### src/rtl/rv_muldiv_pkg.sv
// Shared encodings for the RV32M/RV64M multiply/divide unit.
// Holds the funct3 op codes, the FSM state encoding and op-class helpers.
package rv_muldiv_pkg;

  localparam logic [2:0] F3_MUL    = 3'b000;
  localparam logic [2:0] F3_MULH   = 3'b001;
  localparam logic [2:0] F3_MULHSU = 3'b010;
  localparam logic [2:0] F3_MULHU  = 3'b011;
  localparam logic [2:0] F3_DIV    = 3'b100;
  localparam logic [2:0] F3_DIVU   = 3'b101;
  localparam logic [2:0] F3_REM    = 3'b110;
  localparam logic [2:0] F3_REMU   = 3'b111;

  localparam logic [1:0] ST_IDLE = 2'd0;
  localparam logic [1:0] ST_CALC = 2'd1;
  localparam logic [1:0] ST_FIX  = 2'd2;

  function automatic logic is_div(input logic [2:0] f3);
    return f3 inside {F3_DIV, F3_DIVU, F3_REM, F3_REMU};
  endfunction

endpackage

### src/rtl/rv_muldiv_sign_fix.sv
// Final step: conditional two's-complement negate and result select.
// Purely combinational; product negation spans the full 2*XLEN width.
module rv_muldiv_sign_fix #(
  parameter int XLEN = 32
) (
  input  logic [2:0]        f3,
  input  logic              neg,
  input  logic [2*XLEN-1:0] acc,
  output logic [XLEN-1:0]   res
);
  import rv_muldiv_pkg::*;

  logic [2*XLEN-1:0] prod;
  logic [XLEN-1:0]   quot;
  logic [XLEN-1:0]   rem;

  // acc holds the unsigned product for multiplies, {remainder, quotient} for divides
  always_comb begin
    prod = neg ? (2*XLEN)'(0) - acc : acc;
    quot = neg ? XLEN'(0) - acc[XLEN-1:0] : acc[XLEN-1:0];
    rem  = neg ? XLEN'(0) - acc[2*XLEN-1:XLEN] : acc[2*XLEN-1:XLEN];
    case (f3)
      F3_MUL:                      res = prod[XLEN-1:0];
      F3_MULH, F3_MULHSU, F3_MULHU: res = prod[2*XLEN-1:XLEN];
      F3_DIV, F3_DIVU:             res = quot;
      default:                     res = rem;
    endcase
  end

endmodule

### src/rtl/rv_muldiv_unit.sv
// Iterative M-extension unit: XLEN+1 edges for mul/div, 1 edge for div special cases
// (and for multiplies when RV_MULDIV_FAST_MUL_EN is defined). start ignored while busy; flush aborts.
module rv_muldiv_unit #(
  parameter int XLEN = 32
) (
  input  logic            clk,
  input  logic            reset,
  input  logic            start,
  input  logic [2:0]      funct3,
  input  logic [XLEN-1:0] op_a,
  input  logic [XLEN-1:0] op_b,
  input  logic            flush,
  output logic            busy,
  output logic            done,
  output logic [XLEN-1:0] result
);
  import rv_muldiv_pkg::*;

  localparam int CNT_W = $clog2(XLEN);

  logic [1:0]        state_q, state_d;
  logic [CNT_W-1:0]  cnt_q, cnt_d;
  logic [2:0]        f3_q, f3_d;
  logic [XLEN-1:0]   opd_q, opd_d;
  logic [2*XLEN-1:0] acc_q, acc_d;
  logic              neg_q, neg_d;
  logic [XLEN-1:0]   result_q, result_d;
  logic              done_q, done_d;

  logic              accept;
  logic              sa, sb, neg_e0;
  logic              div_zero, div_ovf, special;
  logic [XLEN-1:0]   mag_a, mag_b;
  logic [XLEN:0]     mul_sum;
  logic [2*XLEN-1:0] mul_next, div_next;
  logic [XLEN:0]     rem_sh;
  logic [XLEN-1:0]   rem_sub;
  logic              rem_ge;
  logic [XLEN-1:0]   fix_res;
`ifdef RV_MULDIV_FAST_MUL_EN
  logic [2*XLEN-1:0] fast_prod;
`endif

  // Operand decode at the accepting edge
  always_comb begin
    accept   = (state_q == ST_IDLE) && start && !flush;
    sa       = (funct3 inside {F3_MUL, F3_MULH, F3_MULHSU, F3_DIV, F3_REM}) && op_a[XLEN-1];
    sb       = (funct3 inside {F3_MUL, F3_MULH, F3_DIV, F3_REM}) && op_b[XLEN-1];
    mag_a    = sa ? XLEN'(0) - op_a : op_a;
    mag_b    = sb ? XLEN'(0) - op_b : op_b;
    neg_e0   = (funct3 == F3_REM) ? sa : (sa ^ sb);
    div_zero = is_div(funct3) && (op_b == '0);
    div_ovf  = (funct3 inside {F3_DIV, F3_REM}) && (op_a == {1'b1, {(XLEN-1){1'b0}}}) && (op_b == '1);
    special  = div_zero || div_ovf;
`ifdef RV_MULDIV_FAST_MUL_EN
    fast_prod = {{XLEN{1'b0}}, mag_a} * {{XLEN{1'b0}}, mag_b};
`endif
  end

  // One iteration step of each algorithm
  always_comb begin
    mul_sum  = acc_q[0] ? {1'b0, acc_q[2*XLEN-1:XLEN]} + {1'b0, opd_q}
                        : {1'b0, acc_q[2*XLEN-1:XLEN]};
    mul_next = {mul_sum, acc_q[XLEN-1:1]};
    rem_sh   = acc_q[2*XLEN-1:XLEN-1];
    rem_ge   = rem_sh >= {1'b0, opd_q};
    rem_sub  = rem_sh[XLEN-1:0] - opd_q;
    div_next = {(rem_ge ? rem_sub : rem_sh[XLEN-1:0]), acc_q[XLEN-2:0], rem_ge};
  end

  rv_muldiv_sign_fix #(.XLEN(XLEN)) u_sign_fix (
    .f3  (f3_q),
    .neg (neg_q),
    .acc (acc_q),
    .res (fix_res)
  );

  always_ff @(posedge clk or posedge reset) begin
    if (reset) begin
      state_q <= ST_IDLE;
    end else begin
      state_q <= state_d;
    end
  end

  always_comb begin
    state_d = state_q;
    case (state_q)
      ST_IDLE: begin
        if (accept) begin
`ifdef RV_MULDIV_FAST_MUL_EN
          state_d = (special || !is_div(funct3)) ? ST_FIX : ST_CALC;
`else
          state_d = special ? ST_FIX : ST_CALC;
`endif
        end
      end
      ST_CALC: if (cnt_q == '0) state_d = ST_FIX;
      ST_FIX:  state_d = ST_IDLE;
      default: state_d = ST_IDLE;
    endcase
    if (flush) state_d = ST_IDLE;
  end

  always_comb begin
    busy   = (state_q != ST_IDLE);
    done   = done_q;
    result = result_q;
  end

  always_comb begin
    f3_d     = f3_q;
    opd_d    = opd_q;
    acc_d    = acc_q;
    neg_d    = neg_q;
    cnt_d    = cnt_q;
    result_d = result_q;
    done_d   = 1'b0;
    case (state_q)
      ST_IDLE: begin
        if (accept) begin
          f3_d  = funct3;
          cnt_d = CNT_W'(XLEN-1);
          neg_d = neg_e0;
          if (is_div(funct3)) begin
            opd_d = mag_b;
            acc_d = {{XLEN{1'b0}}, mag_a};
            // Special-case answers are preloaded as {remainder, quotient}, unsigned
            if (div_zero) begin
              acc_d = {op_a, {XLEN{1'b1}}};
              neg_d = 1'b0;
            end else if (div_ovf) begin
              acc_d = {{XLEN{1'b0}}, op_a};
              neg_d = 1'b0;
            end
          end else begin
            opd_d = mag_a;
`ifdef RV_MULDIV_FAST_MUL_EN
            acc_d = fast_prod;
`else
            acc_d = {{XLEN{1'b0}}, mag_b};
`endif
          end
        end
      end
      ST_CALC: begin
        acc_d = is_div(f3_q) ? div_next : mul_next;
        if (cnt_q != '0) cnt_d = cnt_q - CNT_W'(1);
      end
      ST_FIX: begin
        if (!flush) begin
          result_d = fix_res;
          done_d   = 1'b1;
        end
      end
      default: ;
    endcase
  end

  always_ff @(posedge clk or posedge reset) begin
    if (reset) begin
      cnt_q    <= '0;
      f3_q     <= '0;
      opd_q    <= '0;
      acc_q    <= '0;
      neg_q    <= 1'b0;
      result_q <= '0;
      done_q   <= 1'b0;
    end else begin
      cnt_q    <= cnt_d;
      f3_q     <= f3_d;
      opd_q    <= opd_d;
      acc_q    <= acc_d;
      neg_q    <= neg_d;
      result_q <= result_d;
      done_q   <= done_d;
    end
  end

endmodule

### config.mk
export PLATFORM = asap7
export DESIGN_NAME = rv_muldiv_unit
export DESIGN_NICKNAME = d
export VERILOG_FILES = /design/src/rtl/rv_muldiv_pkg.sv /design/src/rtl/rv_muldiv_sign_fix.sv /design/src/rtl/rv_muldiv_unit.sv
export SDC_FILE = /design/constraint.sdc
export NUM_CORES = 1
export LEC_CHECK = 0
export BUFFER_PORTS_ARGS = -buffer_cell BUFx2_ASAP7_75t_R
export CORE_MARGIN = 1
export CORE_UTILIZATION = 43
export CORNER = TC
export DETAILED_ROUTE_END_ITERATION = 10
export GPL_ROUTABILITY_DRIVEN = 0
export PLACE_DENSITY = 0.73
export SLEW_MARGIN = 20
export SYNTH_ARGS = -nofsm -noshare
export SYNTH_HDL_FRONTEND = slang
export SYNTH_HIERARCHICAL = 1
export SYNTH_MINIMUM_KEEP_SIZE = 0
export SYNTH_SLANG_ARGS = --single-unit
### constraint.sdc
# times in ps, capacitances in fF
create_clock -name clk -period 460 [get_ports clk]
set_input_delay 69 -clock clk [delete_from_list [all_inputs] [get_ports clk]]
set_output_delay 69 -clock clk [all_outputs]
set_load 0.5 [all_outputs]
### asap7_excerpts/config.mk
# Excerpt of asap7/config.mk
# The design's config.mk overrides what is set with ?=.
export DONT_USE_CELLS          = *x1p*_ASAP7* *xp*_ASAP7*
export DONT_USE_CELLS          += SDF* ICG*
export PLACE_DENSITY ?= 0.60
export MIN_ROUTING_LAYER       ?= M2
export MIN_CLK_ROUTING_LAYER   ?= M4
export MAX_ROUTING_LAYER       ?= M7
### asap7_excerpts/tech.lef
# Excerpt of asap7/lef/asap7_tech_1x_201209.lef
LAYER M2
  TYPE ROUTING ;
  DIRECTION HORIZONTAL ;
  WIDTH 0.018 ;
  PITCH 0.045 0.036 ;
END M2
LAYER M3
  TYPE ROUTING ;
  DIRECTION VERTICAL ;
  PITCH 0.036 ;
  WIDTH 0.018 ;
END M3
LAYER M4
  TYPE ROUTING ;
  DIRECTION HORIZONTAL ;
  PITCH 0.048 ;
  WIDTH 0.024 ;
END M4
LAYER M5
  TYPE ROUTING ;
  DIRECTION VERTICAL ;
  PITCH 0.048 ;
  WIDTH 0.024 ;
END M5
LAYER M6
  TYPE ROUTING ;
  DIRECTION HORIZONTAL ;
  PITCH 0.064 ;
  WIDTH 0.032 ;
END M6
LAYER M7
  TYPE ROUTING ;
  DIRECTION VERTICAL ;
  PITCH 0.064 ;
  WIDTH 0.032 ;
  TYPE ROUTING ;
  DIRECTION VERTICAL ;
END M7
# Excerpt of asap7/lef/asap7sc7p5t_28_R_1x_220121a.lef
SITE asap7sc7p5t
  CLASS CORE ;
  SIZE 0.054 BY 0.270 ;
END asap7sc7p5t
### asap7_excerpts/setRC.tcl
# Excerpt of asap7/setRC.tcl
# kohm/um and fF/um, for estimates until the routed wires are extracted.
set_layer_rc -layer M2 -resistance 4.62311E-02 -capacitance 1.84542E-01
set_layer_rc -layer M3 -resistance 3.63251E-02 -capacitance 1.53955E-01
set_layer_rc -layer M4 -resistance 2.03083E-02 -capacitance 1.89434E-01
set_layer_rc -layer M5 -resistance 1.93005E-02 -capacitance 1.71593E-01
set_layer_rc -layer M6 -resistance 1.18619E-02 -capacitance 1.76146E-01
set_layer_rc -layer M7 -resistance 1.25311E-02 -capacitance 1.47030E-01
set_wire_rc -signal -resistance 3.23151E-02 -capacitance 1.73323E-01
set_wire_rc -clock -resistance 5.13971E-02 -capacitance 1.44549E-01
### asap7_excerpts/cells.lib
/* Parts of the Liberty data used for synthesis and timing (excerpt, values as in the source). It
   holds, for a selection of cell families, the type with the most instances after synthesis of the
   first run. Some cells of the worst setup path after synthesis of the first run are included.
   Delay tables are given for some arcs of that path, cut to the rows and columns near its slews and
   loads. Of an arc's conditions, only those that set its delay on the path are kept. All files have
   the units and conditions of the first. Everything else is left out. */
/* asap7/lib/NLDM/asap7sc7p5t_AO_RVT_TT_nldm_211120.lib.gz */
library (asap7sc7p5t_AO_RVT_TT_nldm_211120) {
  delay_model : table_lookup;
  capacitive_load_unit (1,ff);
  leakage_power_unit : "1pW";
  time_unit : "1ps";
  voltage_unit : "1V";
  nom_temperature : 25;
  nom_voltage : 0.7;
  operating_conditions (PVT_0P7V_25C) {
    process : 1;
    temperature : 25;
    voltage : 0.7;
  }
  lu_table_template (delay_template_7x7_x1) {
    variable_1 : input_net_transition;
    variable_2 : total_output_net_capacitance;
  }
  cell (AO221x2_ASAP7_75t_R) {
    area : 0.16038;
    pin (Y) {
      direction : output;
      function : "(A1 * A2) + (B1 * B2) + (C)";
      timing () {
        related_pin : "C";
        timing_sense : positive_unate;
        timing_type : combinational;
        when : "(A1 * !A2 * B1 * !B2)";
        cell_fall (delay_template_7x7_x1) {
          index_1 ("5, 10, 20, 40");
          index_2 ("1.44, 2.88");
          values ( \
            "35.9169, 40.0922", \
            "37.1842, 41.3602", \
            "39.6526, 43.8206", \
            "44.5759, 48.7228" \
          );
        }
      }
    }
    pin (A1) {
      direction : input;
      capacitance : 0.47135;
    }
    pin (A2) {
      direction : input;
      capacitance : 0.437134;
    }
    pin (B1) {
      direction : input;
      capacitance : 0.517559;
    }
    pin (B2) {
      direction : input;
      capacitance : 0.484716;
    }
    pin (C) {
      direction : input;
      capacitance : 0.481283;
    }
  }
}
/* asap7/lib/NLDM/asap7sc7p5t_INVBUF_RVT_TT_nldm_220122.lib.gz */
library (asap7sc7p5t_INVBUF_RVT_TT_nldm_211120) {
  cell (INVx1_ASAP7_75t_R) {
    area : 0.04374;
    leakage_power () {
      value : 51.1588;
    }
    pin (Y) {
      direction : output;
      function : "!A";
    }
    pin (A) {
      direction : input;
      capacitance : 0.619928;
    }
  }
}
/* asap7/lib/NLDM/asap7sc7p5t_OA_RVT_TT_nldm_211120.lib.gz */
library (asap7sc7p5t_OA_RVT_TT_nldm_211120) {
  lu_table_template (delay_template_7x7_x1) {
    variable_1 : input_net_transition;
    variable_2 : total_output_net_capacitance;
  }
  cell (OA211x2_ASAP7_75t_R) {
    area : 0.11664;
    pin (Y) {
      direction : output;
      function : "(A1 * B * C) + (A2 * B * C)";
      timing () {
        related_pin : "A1";
        timing_sense : positive_unate;
        timing_type : combinational;
        cell_fall (delay_template_7x7_x1) {
          index_1 ("10, 20");
          index_2 ("1.44, 2.88, 5.76");
          values ( \
            "32.9037, 36.8356, 43.1907", \
            "35.2463, 39.199, 45.577" \
          );
        }
      }
    }
    pin (A1) {
      direction : input;
      capacitance : 0.488092;
    }
    pin (A2) {
      direction : input;
      capacitance : 0.516908;
    }
    pin (B) {
      direction : input;
      capacitance : 0.393812;
    }
    pin (C) {
      direction : input;
      capacitance : 0.404454;
    }
  }
}
/* asap7/lib/NLDM/asap7sc7p5t_SIMPLE_RVT_TT_nldm_211120.lib.gz */
library (asap7sc7p5t_SIMPLE_RVT_TT_nldm_211120) {
  lu_table_template (delay_template_7x7_x1) {
    variable_1 : input_net_transition;
    variable_2 : total_output_net_capacitance;
  }
  cell (AND2x2_ASAP7_75t_R) {
    area : 0.08748;
    leakage_power () {
      value : 149.786;
    }
    pin (Y) {
      direction : output;
      function : "(A * B)";
    }
    pin (A) {
      direction : input;
      capacitance : 0.483326;
    }
    pin (B) {
      direction : input;
      capacitance : 0.526322;
    }
  }
  cell (OR2x2_ASAP7_75t_R) {
    area : 0.08748;
    pin (Y) {
      direction : output;
      function : "(A) + (B)";
      timing () {
        related_pin : "A";
        timing_sense : positive_unate;
        timing_type : combinational;
        cell_fall (delay_template_7x7_x1) {
          index_1 ("20, 40");
          index_2 ("2.88, 5.76");
          values ( \
            "30.695, 36.3814", \
            "35.3714, 41.1203" \
          );
        }
      }
    }
    pin (A) {
      direction : input;
      capacitance : 0.506717;
    }
    pin (B) {
      direction : input;
      capacitance : 0.520764;
    }
  }
  cell (XNOR2x2_ASAP7_75t_R) {
    area : 0.16038;
    leakage_power () {
      value : 236.537;
    }
    pin (Y) {
      direction : output;
      function : "(A * B) + (!A * !B)";
      timing () {
        related_pin : "B";
        timing_sense : negative_unate;
        timing_type : combinational;
        when : "!A";
        cell_fall (delay_template_7x7_x1) {
          index_1 ("10, 20");
          index_2 ("1.44, 2.88, 5.76");
          values ( \
            "35.6131, 39.2336, 45.1802", \
            "38.2382, 41.883, 47.8217" \
          );
        }
      }
    }
    pin (A) {
      direction : input;
      capacitance : 0.972655;
    }
    pin (B) {
      direction : input;
      capacitance : 0.940348;
    }
  }
}
-- The excerpt's cells in the synthesized netlist of the first run
- instances and area (cell type ; number ; area of all instances (µm²)):
    XNOR2x2 ; 199 ; 31.916
    AND2x2 ; 189 ; 16.534
    INVx1 ; 178 ; 7.786
    OR2x2 ; 93 ; 8.136
    OA211x2 ; 78 ; 9.098
    AO221x2 ; 1 ; 0.160
    other types (38) ; 1478 ; 196.232
    total ; 2216 ; 269.861

-- Cell delays on the worst setup path before layout of the first run
Ideal clock, no wire load.
- path kind: input port to flip-flop
- arrival at the input port: 69.0 ps
- arc by arc (cell type ; pins ; transitions ; slew at the input (ps) ; fanout ; load capacitance (fF) ; arc delay (ps)):
    OR5x1 ; E to Y ; fall to fall ; 0.0 ; 4 ; 2.18 ; 52.6
    OR5x1 ; E to Y ; fall to fall ; 26.8 ; 4 ; 2.18 ; 57.8
    OR5x1 ; E to Y ; fall to fall ; 26.8 ; 4 ; 2.17 ; 57.7
    OR2x2 ; A to Y ; fall to fall ; 26.7 ; 6 ; 3.40 ; 33.3
    OR4x1 ; D to Y ; fall to fall ; 17.9 ; 3 ; 1.66 ; 44.3
    OR3x1 ; C to Y ; fall to fall ; 20.7 ; 5 ; 3.96 ; 44.7
    OR3x1 ; C to Y ; fall to fall ; 33.0 ; 1 ; 0.99 ; 34.9
    NAND2x1 ; B to Y ; fall to rise ; 14.1 ; 1 ; 0.94 ; 12.4
    XNOR2x2 ; B to Y ; rise to fall ; 19.2 ; 2 ; 1.00 ; 36.9
    OA211x2 ; A1 to Y ; fall to fall ; 10.5 ; 1 ; 0.48 ; 30.4
    AO221x2 ; C to Y ; fall to fall ; 12.3 ; 1 ; 0.56 ; 35.2
- data arrival time: 509.3 ps
- required time: 451.4 ps
- slack: -57.9 ps

==> results of run 1 <==
[kinds of logic (layout without fill, tap and decap cells)]
kind of cell / Yosys count / after routing / share of synthesized area
AND/OR/NAND/NOR: 721 / 722 / 0.246
adder cells (fa/ha/maj): 46 / 46 / 0.0229
other: 1 / 140 / 0.000162
AO/OA/AOI/OAI: 692 / 692 / 0.301
buffers and inverters: 350 / 612 / 0.0758
flip-flops: 140 / 140 / 0.197
XOR/XNOR: 266 / 266 / 0.158
[routing by layer]
metal / global-route usage / up-vias
M2: 0.298 / 13200
M1: - / 8547
M4: 0.0390 / 239
M5: 0.0341 / 8
M3: 0.272 / 2232
M6: 0 / 0
M7: 0 / -
[cell usage in the layout (no fill, tap or decap), types with 9 or more instances in the layout]
master | netlist | final
BUFx6f | 1 | 41
AOI21x1 | 53 | 53
AND4x1 | 25 | 24
AO32x1 | 32 | 32
BUFx3 | 4 | 258
OAI21x1 | 41 | 41
OA31x2 | 12 | 12
XOR2x2 | 67 | 67
TIEHIx1 | 1 | 140
AND3x1 | 68 | 68
BUFx2 | 167 | 102
OR5x1 | 23 | 23
XNOR2x2 | 199 | 199
OA21x2 | 170 | 170
INVx2 | 0 | 13
NOR2x1 | 29 | 28
OR3x1 | 94 | 92
AO21x1 | 159 | 156
OR4x1 | 78 | 78
AND2x4 | 0 | 9
BUFx16f | 0 | 16
OA211x2 | 78 | 78
AO221x1 | 66 | 66
NAND2x1 | 102 | 100
AND2x2 | 189 | 180
OR2x2 | 93 | 93
AO22x1 | 13 | 13
AOI211x1 | 22 | 22
INVx1 | 178 | 162
MAJx2 | 44 | 44
DFFASRHQNx1 | 140 | 140
[power groups by stage]
stage               clock, mW  sequential [mW]  combinational (mW)
floorplan                   0            0.604                2.78
global placement            0            0.658                3.38
detailed placement          0            0.661                3.42
CTS                     0.483            0.653                3.54
global route            0.497            0.663                3.74
finish                  0.481            0.655                3.64
[flip-flops by register name (all words and copies together) (netlist names)]
signal / flops
f3_q: 3
opd_q: 32
state_q: 2
cnt_q: 5
done: 1
result: 32
neg_q: 1
acc_q: 64
[path summary, 6_finish.rpt]
check | start | endpoint | cells past startpoint
setup / recovery | opd_q[1] | acc_q[62] | 12
hold / removal | reset | acc_q[60] | 2
setup reg to reg | opd_q[1] | acc_q[62] | 12
hold reg to reg | acc_q[6] | acc_q[6] | 1
max in group asynchronous | reset | opd_q[23] | 3
min in group clk | funct3[0] | f3_q[0] | 2
[critical path: stages (launching register included)]
cell and delay [ps]:
DFFASRHQNx1 66, BUFx3 29, OA211x2 36, OR3x1 39
OA211x2 39, OA211x2 42, OR4x1 36, OA211x2 39
XNOR2x2 30, AND2x2 20, XNOR2x2 34, AO222x2 41
AO21x1 23
[repair_timing]
item	in CTS	in global routing
setup endpoints to repair	32	36
endpoints found under the hold margin	0	0
pin swaps	41	39
gates resized for setup	32	16
hold buffers	0	0
setup buffers	28	17
cloned	2	0
[stage by stage]
stage,hold WS (ps),utilization,TNS [ps],instance area (um2)
finish,5.62,0.506,-219,314
global route,2.68,0.506,-427,314
CTS,10.2,0.502,-454,312
detailed placement,64.3,0.483,-1049,300
global placement,61.0,0.483,-879,300
floorplan,59.4,-,-216,276
[final cells by class]
cell class              instances  area share
multi-input cells            1726       0.630
well taps                     184      0.0171
clock buffers                  20      0.0187
flip-flops and latches        140       0.169
clock inverters                12     0.00539
tie cells                     140      0.0195
repair buffers                402       0.115
inverters                     178      0.0257
==> key figures, run 1 <==
Routing
  – Wl on M2: 2.67 mm
  – Via count: 24300
  – M4 WL: 1.21 mm
  – Top routing layer used: M6
  – Post-route ant nets: 0
  – Vias/cell: 8.66
  – DRC viols: 0
  – Wire per inst: 2.95 um
  – M3 Wirelength: 4.11 mm
  – Final wirelength: 8.26 mm
  – 1st-pass router iterations: 4
  – First DRT Iteration DRCs: 890

STA
  – Pins over their slew limit: 0
  – Slew margin rel.: 0.286
  – Final period util: 1.06
  – Final Hold Viols: 0
  – Maximum clock rate: 2050 MHz
  – Worst-Margin Slew: 229 ps
  – Clock skew: 7.72 ps
  – Final setup violation count: 21
  – Fin crit period: 487 ps
  – Final worst setup slack: -26.8 ps
  – RSZ-0062 raised after global routing: true

CTS
  – Max Root-Sink Buffers: 2
  – Htree depth: 4
  – CTS tree: done
  – Clk pin slew, worst setup/hold paths: 13 ps
  – Clock Tree Root: BUFx8
  – Clk sinks: 140
  – CTS Buf Count: 17
  – Worst-Skew Late Latency: 85 ps

Global route
  – All-Layer GR Usage: 0.132
  – GRT overflow: 0
  – Vias in the first global route: 20900
  – Largest net degree at the start of global routing: 63
  – First-pass GRT wire length: 12.0 mm

Critical path
  – Crit path required time: 535 ps
  – Startpoint types: flip-flop
  – Critical path class: flip-flop to flip-flop
  – CP endpoint kind: flip-flop
  – Critical path peak fanout: 4
  – R2R Setup Slk: -27 ps
  – Critical Path AT: 561 ps

Power
  – Clock Power Share: 0.101
  – Switch share: 0.417
  – Cell-internal power: 2.79 mW
  – Comb pwr share: 0.762
  – Register share of total power: 0.137
  – Pwr/cell area: 15200 mW/mm2
  – Switching power: 1.99 mW
  – Leak pwr: 253 nW
  – Peak VDD IR: 0.00458 V
  – Final Total Pwr: 4.78 mW

Cells and area
  – Share of layout cells above drive strength 1: 0.513
  – Fill count: 3069
  – Multi-input gate area in the final layout: 198 um2
  – # nets final: 2678
  – Register area: 53.1 um2
  – Final Non-Filler Cells: 2802
  – P&R area growth vs syn: 16.3%
  – Ant diodes: 0

Yosys
  – Sequential fraction of the synthesis area: 0.197
  – Largest cells by area after synthesis: DFFASRHQNx1 20%, XNOR2x2 12%, OA21x2 6.4%, AND2x2 6.1%, AO21x1 5.2%
  – Number of synthesized register bits: 140
  – Commonest cells in the synthesized netlist: 199 x XNOR2x2, 189 x AND2x2, 178 x INVx1
  – Fraction of registers with async set/reset: 1.00
  – Top_reg_cell synth: DFFASRHQNx1
  – Yosys warns: 33
  – Synth Cell Area: 270 um2
  – Netlist cell types: 44
  – Mapped Cells: 2216
  – Count leader, synth: XNOR2x2
  – Avg Cell Area, Syn: 0.122 um2
  – Dominant cell type by area after synthesis: DFFASRHQNx1
  – Yosys top cell area share: 0.197

Floorplan
  – DIE AREA: 732 um2
  – Placeable Area: 621 um2
  – Die height: 27.1 um
  – Initial Util: 0.435
  – Die X: 27.1 um
  – I/O pin count: 105
  – Placement Rows: 92

Placement
  – Inst Count DP: 2722
  – I/O Buffers: 104
  – Pre-CTS setup slack: -73.6 ps
  – HPWL Detailed: 6.39 mm

Outcome
  – Status: finished with violations
  – Failing checks: negative setup slack

Min path
  – Hold crit path type: primary input to asynchronous set/reset pin

Run
  – Total of max-cap violations: 0
Power figures use the tool's default switching activity.
==> run 2: changes to the inputs <==
--- a/config.mk
+++ b/config.mk
@@ -5,6 +5,7 @@
 export SDC_FILE = /design/constraint.sdc
 export NUM_CORES = 1
 export LEC_CHECK = 0
+export ABC_AREA = 1
 export BUFFER_PORTS_ARGS = -buffer_cell BUFx2_ASAP7_75t_R
 export CORE_MARGIN = 1
 export CORE_UTILIZATION = 43
@@ -12,6 +13,7 @@
 export DETAILED_ROUTE_END_ITERATION = 10
 export GPL_ROUTABILITY_DRIVEN = 0
 export PLACE_DENSITY = 0.73
+export SETUP_SLACK_MARGIN = 20.0
 export SLEW_MARGIN = 20
 export SYNTH_ARGS = -nofsm -noshare
 export SYNTH_HDL_FRONTEND = slang
==> run 2 against run 1 <==
Net effect:
- the run now ends clean
- area after synthesis up 15%
- fmax up 14%
- sequential cell count unchanged
- routed wire length up 7.5%
- global-route usage down 0.42 points
- register-to-register slack better by 58 ps
- utilization down 3.7 points
- critical path type unchanged
==> key figures, run 2 <==
Yosys
  – Dominant cell type by area after synthesis: DFFASRHQNx1
  – Largest cells by area after synthesis: DFFASRHQNx1 17%, NOR2x1 11%, AOI21x1 9.5%, NAND2x1 9.2%, OAI21x1 8.8%
  – Fraction of registers with async set/reset: 1.00
  – Number of synthesized register bits: 140
  – Count leader, synth: NOR2x1
  – Yosys top cell area share: 0.171
  – Sequential fraction of the synthesis area: 0.171
  – Commonest cells in the synthesized netlist: 385 x NOR2x1, 368 x INVx1, 325 x NAND2x1
  – Yosys warns: 33
  – Mapped Cells: 2791
  – Top_reg_cell synth: DFFASRHQNx1
  – Netlist cell types: 48
  – Synth Cell Area: 310 um2
  – Avg Cell Area, Syn: 0.111 um2

Critical path
  – Critical path peak fanout: 15
  – Startpoint types: flip-flop
  – R2R Setup Slk: 32 ps
  – Critical path class: flip-flop to flip-flop
  – Reg2Reg Capture Point: acc_q[39]
  – CP endpoint kind: flip-flop
  – Crit path required time: 514 ps
  – Reg2Reg Depth: 12
  – Critical Path AT: 482 ps
  – Worst flop-to-flop path startpoint: opd_q[14]

STA
  – Pins over their slew limit: 0
  – Final period util: 0.931
  – Maximum clock rate: 2330 MHz
  – Slew margin rel.: 0.340
  – Final Hold Viols: 0
  – Worst-Margin Slew: 211 ps
  – Clock skew: 9.35 ps
  – Fin crit period: 428 ps
  – Final worst setup slack: 31.7 ps
  – Final setup violation count: 0
  – RSZ-0062 raised after global routing: false
  – TNS Setup: 0 ps

Power
  – Peak VDD IR: 0.00745 V
  – Leak pwr: 239 nW
  – Final Total Pwr: 6.49 mW
  – Pwr/cell area: 19300 mW/mm2

Placement
  – I/O Buffers: 104
  – HPWL Detailed: 7.28 mm
  – Pre-CTS setup slack: 37.4 ps

Floorplan
  – Die X: 28.8 um
  – I/O pin count: 105
  – Die height: 28.8 um
  – Placement Rows: 99
  – DIE AREA: 832 um2
  – Initial Util: 0.433
  – Placeable Area: 716 um2

CTS
  – CTS tree: done
  – Postcts setup bufs: 0
  – Max Root-Sink Buffers: 2
  – Hold buffers post-CTS: 0
  – Worst-Skew Late Latency: 85 ps
  – Clock Tree Root: BUFx8
  – Cts repair resizes: 0
  – Htree depth: 4
  – CTS Buf Count: 17
  – Clk pin slew, worst setup/hold paths: 13 ps
  – Clk sinks: 140

Routing
  – DRC viols: 0
  – Wire per inst: 2.71 um
  – Post-route ant nets: 0
  – Final wirelength: 8.88 mm
  – 1st-pass router iterations: 4
  – First DRT Iteration DRCs: 487
  – Vias/cell: 7.76
  – Via count: 25400

Cells and area
  – Share of layout cells above drive strength 1: 0.240
  – # nets final: 3088
  – Most common cell after layout, fill and taps aside: NOR2x1
  – Most frequent cells in the layout: 385 x NOR2x1, 363 x INVx1, 325 x NAND2x1, 253 x AOI21x1, 233 x OAI21x1
  – Max FFs per register: 64
  – Top reg by flops: acc_q
  – P&R area growth vs syn: 8.29%
  – Ant diodes: 0

Run
  – Total of max-cap violations: 0

Global route
  – Vias in the first global route: 22100
  – Largest net degree at the start of global routing: 68
  – First-pass GRT wire length: 13.0 mm
  – All-Layer GR Usage: 0.128
  – GRT overflow: 0

Min path
  – Hold path depth: 2
  – Hold crit path type: primary input to flip-flop
  – Min-Delay Startpoint: funct3[1]
  – Hold EP: f3_q[1]

Outcome
  – Status: complete, no violations
run 2: cell types whose count changed in the layout (fill, tap and decap cells not counted), sizes merged, moves of 71 or more:
cell,previous run,this run
NOR2,29,401
NAND2,102,342
INV,188,398
AOI21,53,253
OAI21,41,233
BUF,422,232
XNOR2,199,48
OA21,170,64
XOR2,67,159
AND2,189,113
OA211,78,2
OR2,93,20
OR4,78,6
OR3,96,25
run 2: cell families after synthesis:
family,share of synthesized area
AOI/OAI and AO/OA,0.314
xor gates and xnor gates,0.107
adders and majority gates,0.00597
buffers and inverters,0.0957
DFF,0.171
other,0.000141
and+or+nand+nor,0.306
run 2: layout make-up:
type	count	area (um2)
clock inverters	10	0.948
repair buffers	210	17.3
well taps	248	7.23
flip-flops and latches	140	53.1
fillers	3966	380
inverters	388	17.5
clock buffers	22	6.27
tie cells	140	6.12
multi-input cells	2118	227
run 2: worst max-delay path: stages (launching register included):
cell and delay, ps:
DFFASRHQNx1 83, XNOR2x2 55, NAND2x2 23, NOR2x1 21
AND2x2 28, NAND2x1 13, AOI21x1 16, OAI21x1 25
NAND2x2 37, BUFx3 44, AOI21x1 17, AOI21x1 15
OAI21x1 14
run 2: routing by layer:
metal,wire [um],vias up,track usage
M7,0,-,0
M6,6,0,0
M5,292,6,0.0321
M4,1330,189,0.0398
M3,4210,2001,0.252
M2,3040,13900,0.301
M1,-,9338,-
run 2: worst max-delay path by stage:
stage          startpoint   endpoint  cells after the start
6_report        opd_q[14]  acc_q[39]                     12
5_1_grt         opd_q[14]  acc_q[62]                     12
4_1_cts         opd_q[14]  acc_q[33]                     12
3_5_place_dp    opd_q[14]  acc_q[62]                     12
3_3_place_gp    opd_q[14]  acc_q[62]                     12
2_1_floorplan   acc_q[32]  acc_q[58]                     14
run 2: stage by stage:
step	util	area [um2]	std cells	hold slack [ps]
floorplan	-	316	2930	59.0
global placement	0.459	328	3243	63.1
detailed placement	0.459	328	3243	63.1
CTS	0.469	336	3275	9.60
global route	0.469	336	3276	8.69
finish	0.469	336	3276	12.4
run 2: power by group:
group / leakage [nW] / switching (mW) / total (mW) / internal (mW)
clock: 11.0 / 0.187 / 0.485 / 0.299
sequential: 24.4 / 0.206 / 0.809 / 0.603
combinational: 203 / 3.14 / 5.20 / 2.05
==> run 3: changes to the inputs <==
--- a/config.mk
+++ b/config.mk
@@ -12,11 +12,9 @@
 export CORNER = TC
 export DETAILED_ROUTE_END_ITERATION = 10
 export GPL_ROUTABILITY_DRIVEN = 0
-export PLACE_DENSITY = 0.73
+export GPL_TIMING_DRIVEN = 0
 export SETUP_SLACK_MARGIN = 20.0
 export SLEW_MARGIN = 20
 export SYNTH_ARGS = -nofsm -noshare
 export SYNTH_HDL_FRONTEND = slang
-export SYNTH_HIERARCHICAL = 1
-export SYNTH_MINIMUM_KEEP_SIZE = 0
 export SYNTH_SLANG_ARGS = --single-unit
==> run 3 against run 2 <==
Net effect:
- final area is 1.5% lower
- synthesized cell count is 5.3% lower
- worst setup slack worse by 9.4 ps
- count of clock-buffer cells in the layout is 1 higher
- final cell count is 3.2% lower
==> key figures, run 3 <==
Critical path
  – Crit path required time: 521 ps
  – Reg2Reg Capture Point: acc_q[41]
  – Number of buffers and inverters on the critical path: 3
  – Top Family by Delay on Critical Path: compound AO/OA/AOI/OAI gates
  – CP Cell Sequence: BUFx3, INVx3, NAND2x1, NAND2x1, OAI21x1, OAI21x1, AOI21x1, OAI21x1, AOI21x1, BUFx4f, OAI21x1, OAI21x1, NAND2x1
  – CP endpoint kind: flip-flop
  – R2R Setup Slk: 22 ps
  – Startpoint types: flip-flop
  – Critical path class: flip-flop to flip-flop
  – Reg2Reg Depth: 13
  – Critical path peak fanout: 10
  – Crit path top cell by count: OAI21x1
  – Critical Path AT: 499 ps
  – Worst flop-to-flop path startpoint: acc_q[32]
  – Critical Path Max Stage Delay: 71 ps
  – CP max-delay cell: DFFASRHQNx1

Placement
  – HPWL Detailed: 8.40 mm
  – I/O Buffers: 104
  – Inst Count DP: 3131
  – Placed inst area: 322 um2

Yosys
  – Count leader, synth: INVx1
  – Fraction of registers with async set/reset: 1.00
  – Dominant cell type by area after synthesis: DFFASRHQNx1
  – Top_reg_cell synth: DFFASRHQNx1
  – Avg Cell Area, Syn: 0.114 um2
  – Commonest cells in the synthesized netlist: 289 x INVx1, 287 x NAND2x1, 276 x NOR2x1
  – Synth Cell Area: 301 um2
  – Sequential fraction of the synthesis area: 0.177
  – Mapped Cells: 2643
  – Yosys warns: 1
  – Number of synthesized register bits: 140
  – Netlist cell types: 47
  – Yosys top cell area share: 0.177
  – Largest cells by area after synthesis: DFFASRHQNx1 18%, AOI21x1 10%, XOR2x2 9.2%, NAND2x1 8.4%, OAI21x1 8.1%

Cells and area
  – Final instance area: 331 um2
  – Most frequent cells in the layout: 287 x NAND2x1, 285 x INVx1, 276 x NOR2x1, 263 x AOI21x1, 231 x AO21x1
  – Max FFs per register: 64
  – P&R area growth vs syn: 10.0%
  – Final Non-Filler Cells: 3172
  – Ant diodes: 0
  – # nets final: 2989
  – Share of layout cells above drive strength 1: 0.273
  – Most common cell after layout, fill and taps aside: NAND2x1
  – Top reg by flops: acc_q

CTS
  – CTS tree: done
  – CTS Buf Count: 17
  – Clk sinks: 140
  – Worst-Skew Late Latency: 86 ps
  – Clock Tree Root: BUFx8
  – Htree depth: 4
  – Clk pin slew, worst setup/hold paths: 14 ps
  – Max Root-Sink Buffers: 2

Power
  – Leak pwr: 245 nW
  – Peak VDD IR: 0.00542 V
  – Pwr/cell area: 17900 mW/mm2
  – Final Total Pwr: 5.91 mW

Routing
  – First DRT Iteration DRCs: 477
  – Wire per inst: 3.16 um
  – Wl on M2: 3.56 mm
  – Post-route ant nets: 0
  – M3 Wirelength: 4.81 mm
  – Via count: 25800
  – DRC viols: 0
  – Vias/cell: 8.15
  – Final wirelength: 10.0 mm
  – 1st-pass router iterations: 4
  – M4 WL: 1.21 mm

STA
  – TNS Setup: 0 ps
  – Clock skew: 8.26 ps
  – RSZ-0062 raised after global routing: false
  – Final period util: 0.952
  – Final Hold Viols: 0
  – Worst-Margin Slew: 156 ps
  – Slew margin rel.: 0.511
  – Final setup violation count: 0
  – WHS: 9.29 ps
  – Maximum clock rate: 2280 MHz
  – Pins over their slew limit: 0
  – Fin crit period: 438 ps

Global route
  – GRT overflow: 0
  – Largest net degree at the start of global routing: 49
  – All-Layer GR Usage: 0.148
  – Vias in the first global route: 22400
  – First-pass GRT wire length: 14.2 mm

Floorplan
  – DIE AREA: 809 um2
  – Placeable Area: 692 um2
  – Die height: 28.4 um
  – Placement Rows: 97
  – I/O pin count: 105
  – Die X: 28.4 um
  – Initial Util: 0.435

Outcome
  – Status: complete, no violations

Run
  – Total of max-cap violations: 0

Min path
  – Hold crit path type: primary input to asynchronous set/reset pin
-- run 3: changes by cell type in the layout (fill, tap and decap cells not counted), moves of 14 or more --
| cell | change |
|---|---|
| AND4x1 | +14 |
| NAND2x1 | -38 |
| XNOR2x2 | -16 |
| BUFx3 | -62 |
| BUFx4f | +14 |
| AND3x1 | +21 |
| OAI21x1 | -24 |
| NOR2x1 | -109 |
| BUFx2 | +108 |
| OA21x2 | +29 |
| INVx1 | -78 |
-- run 3: timing repair --
| item | in CTS | in global routing |
|---|---|---|
| gates resized for setup | 2 | 9 |
| hold endpoints to repair | 5 | 0 |
| endpoints found under the setup margin | 9 | 30 |
| pin swaps | 1 | 5 |
| setup buffers | 2 | 6 |
| hold buffers | 1 | 0 |
-- run 3: how the worst max path moves through the flow --
stage	startpoint	to	slack [ps]	depth (start not counted)
final	acc_q[32]	acc_q[41]	22	13
after detailed placement	acc_q[31]	acc_q[52]	-10	14
after CTS	acc_q[32]	acc_q[41]	23	13
after global placement	acc_q[31]	acc_q[52]	-4	14
after global routing	acc_q[51]	acc_q[63]	21	14
after floorplan	acc_q[31]	acc_q[52]	69	14
-- run 3: logic make-up after synthesis --
group / after synthesis / share of synthesized area
other: 1 / 0.000145
AND/OR/NAND/NOR: 911 / 0.280
flip-flops: 140 / 0.177
XOR/XNOR: 207 / 0.111
buffers and inverters: 471 / 0.0935
adder cells (fa/ha/maj): 6 / 0.00310
AO/OA/AOI/OAI: 907 / 0.336
-- run 3: through the flow --
stage / worst slack, ps / utilization
floorplan: 69.2 / -
global route: 20.6 / 0.478
finish: 22.3 / 0.478
CTS: 23.2 / 0.477
global placement: -4.01 / 0.465
detailed placement: -10.3 / 0.466
-- run 3: metal layers --
layer | vias to the layer above | part of all wire | track usage
M3 | 1918 | 0.48 | 0.297
M1 | 9163 | - | -
M4 | 216 | 0.12 | 0.0481
M5 | 17 | 0.043 | 0.0451
M7 | - | 0 | 0
M2 | 14500 | 0.35 | 0.333
M6 | 2 | 0.00070 | 0
-- run 3: layout make-up --
type / count / area (um2)
Sequential cell: 140 / 53.1
Buffer: 168 / 14.7
Clock buffer: 23 / 6.28
Inverter: 303 / 13.6
Multi-Input combinational cell: 2031 / 219
Timing Repair Buffer: 115 / 9.29
Tap cell: 243 / 7.09
Clock inverter: 9 / 1.15
Fill cell: 3827 / 361
Tie cell: 140 / 6.12
-- run 3: power breakdown --
group / total (mW) / switching [mW] / leakage (nW) / internal [mW]
Clock: 0.488 / 0.191 / 10.9 / 0.298
Combinational: 4.74 / 2.84 / 210 / 1.89
Sequential: 0.690 / 0.118 / 24.3 / 0.572
-- run 3: worst reg2reg max path: cells and delay by family, from the launching register on --
kind / cells / stage delay, ps
compound gates: 7 / 182
flops: 1 / 71
simple gates: 3 / 49
buf+inv: 3 / 115
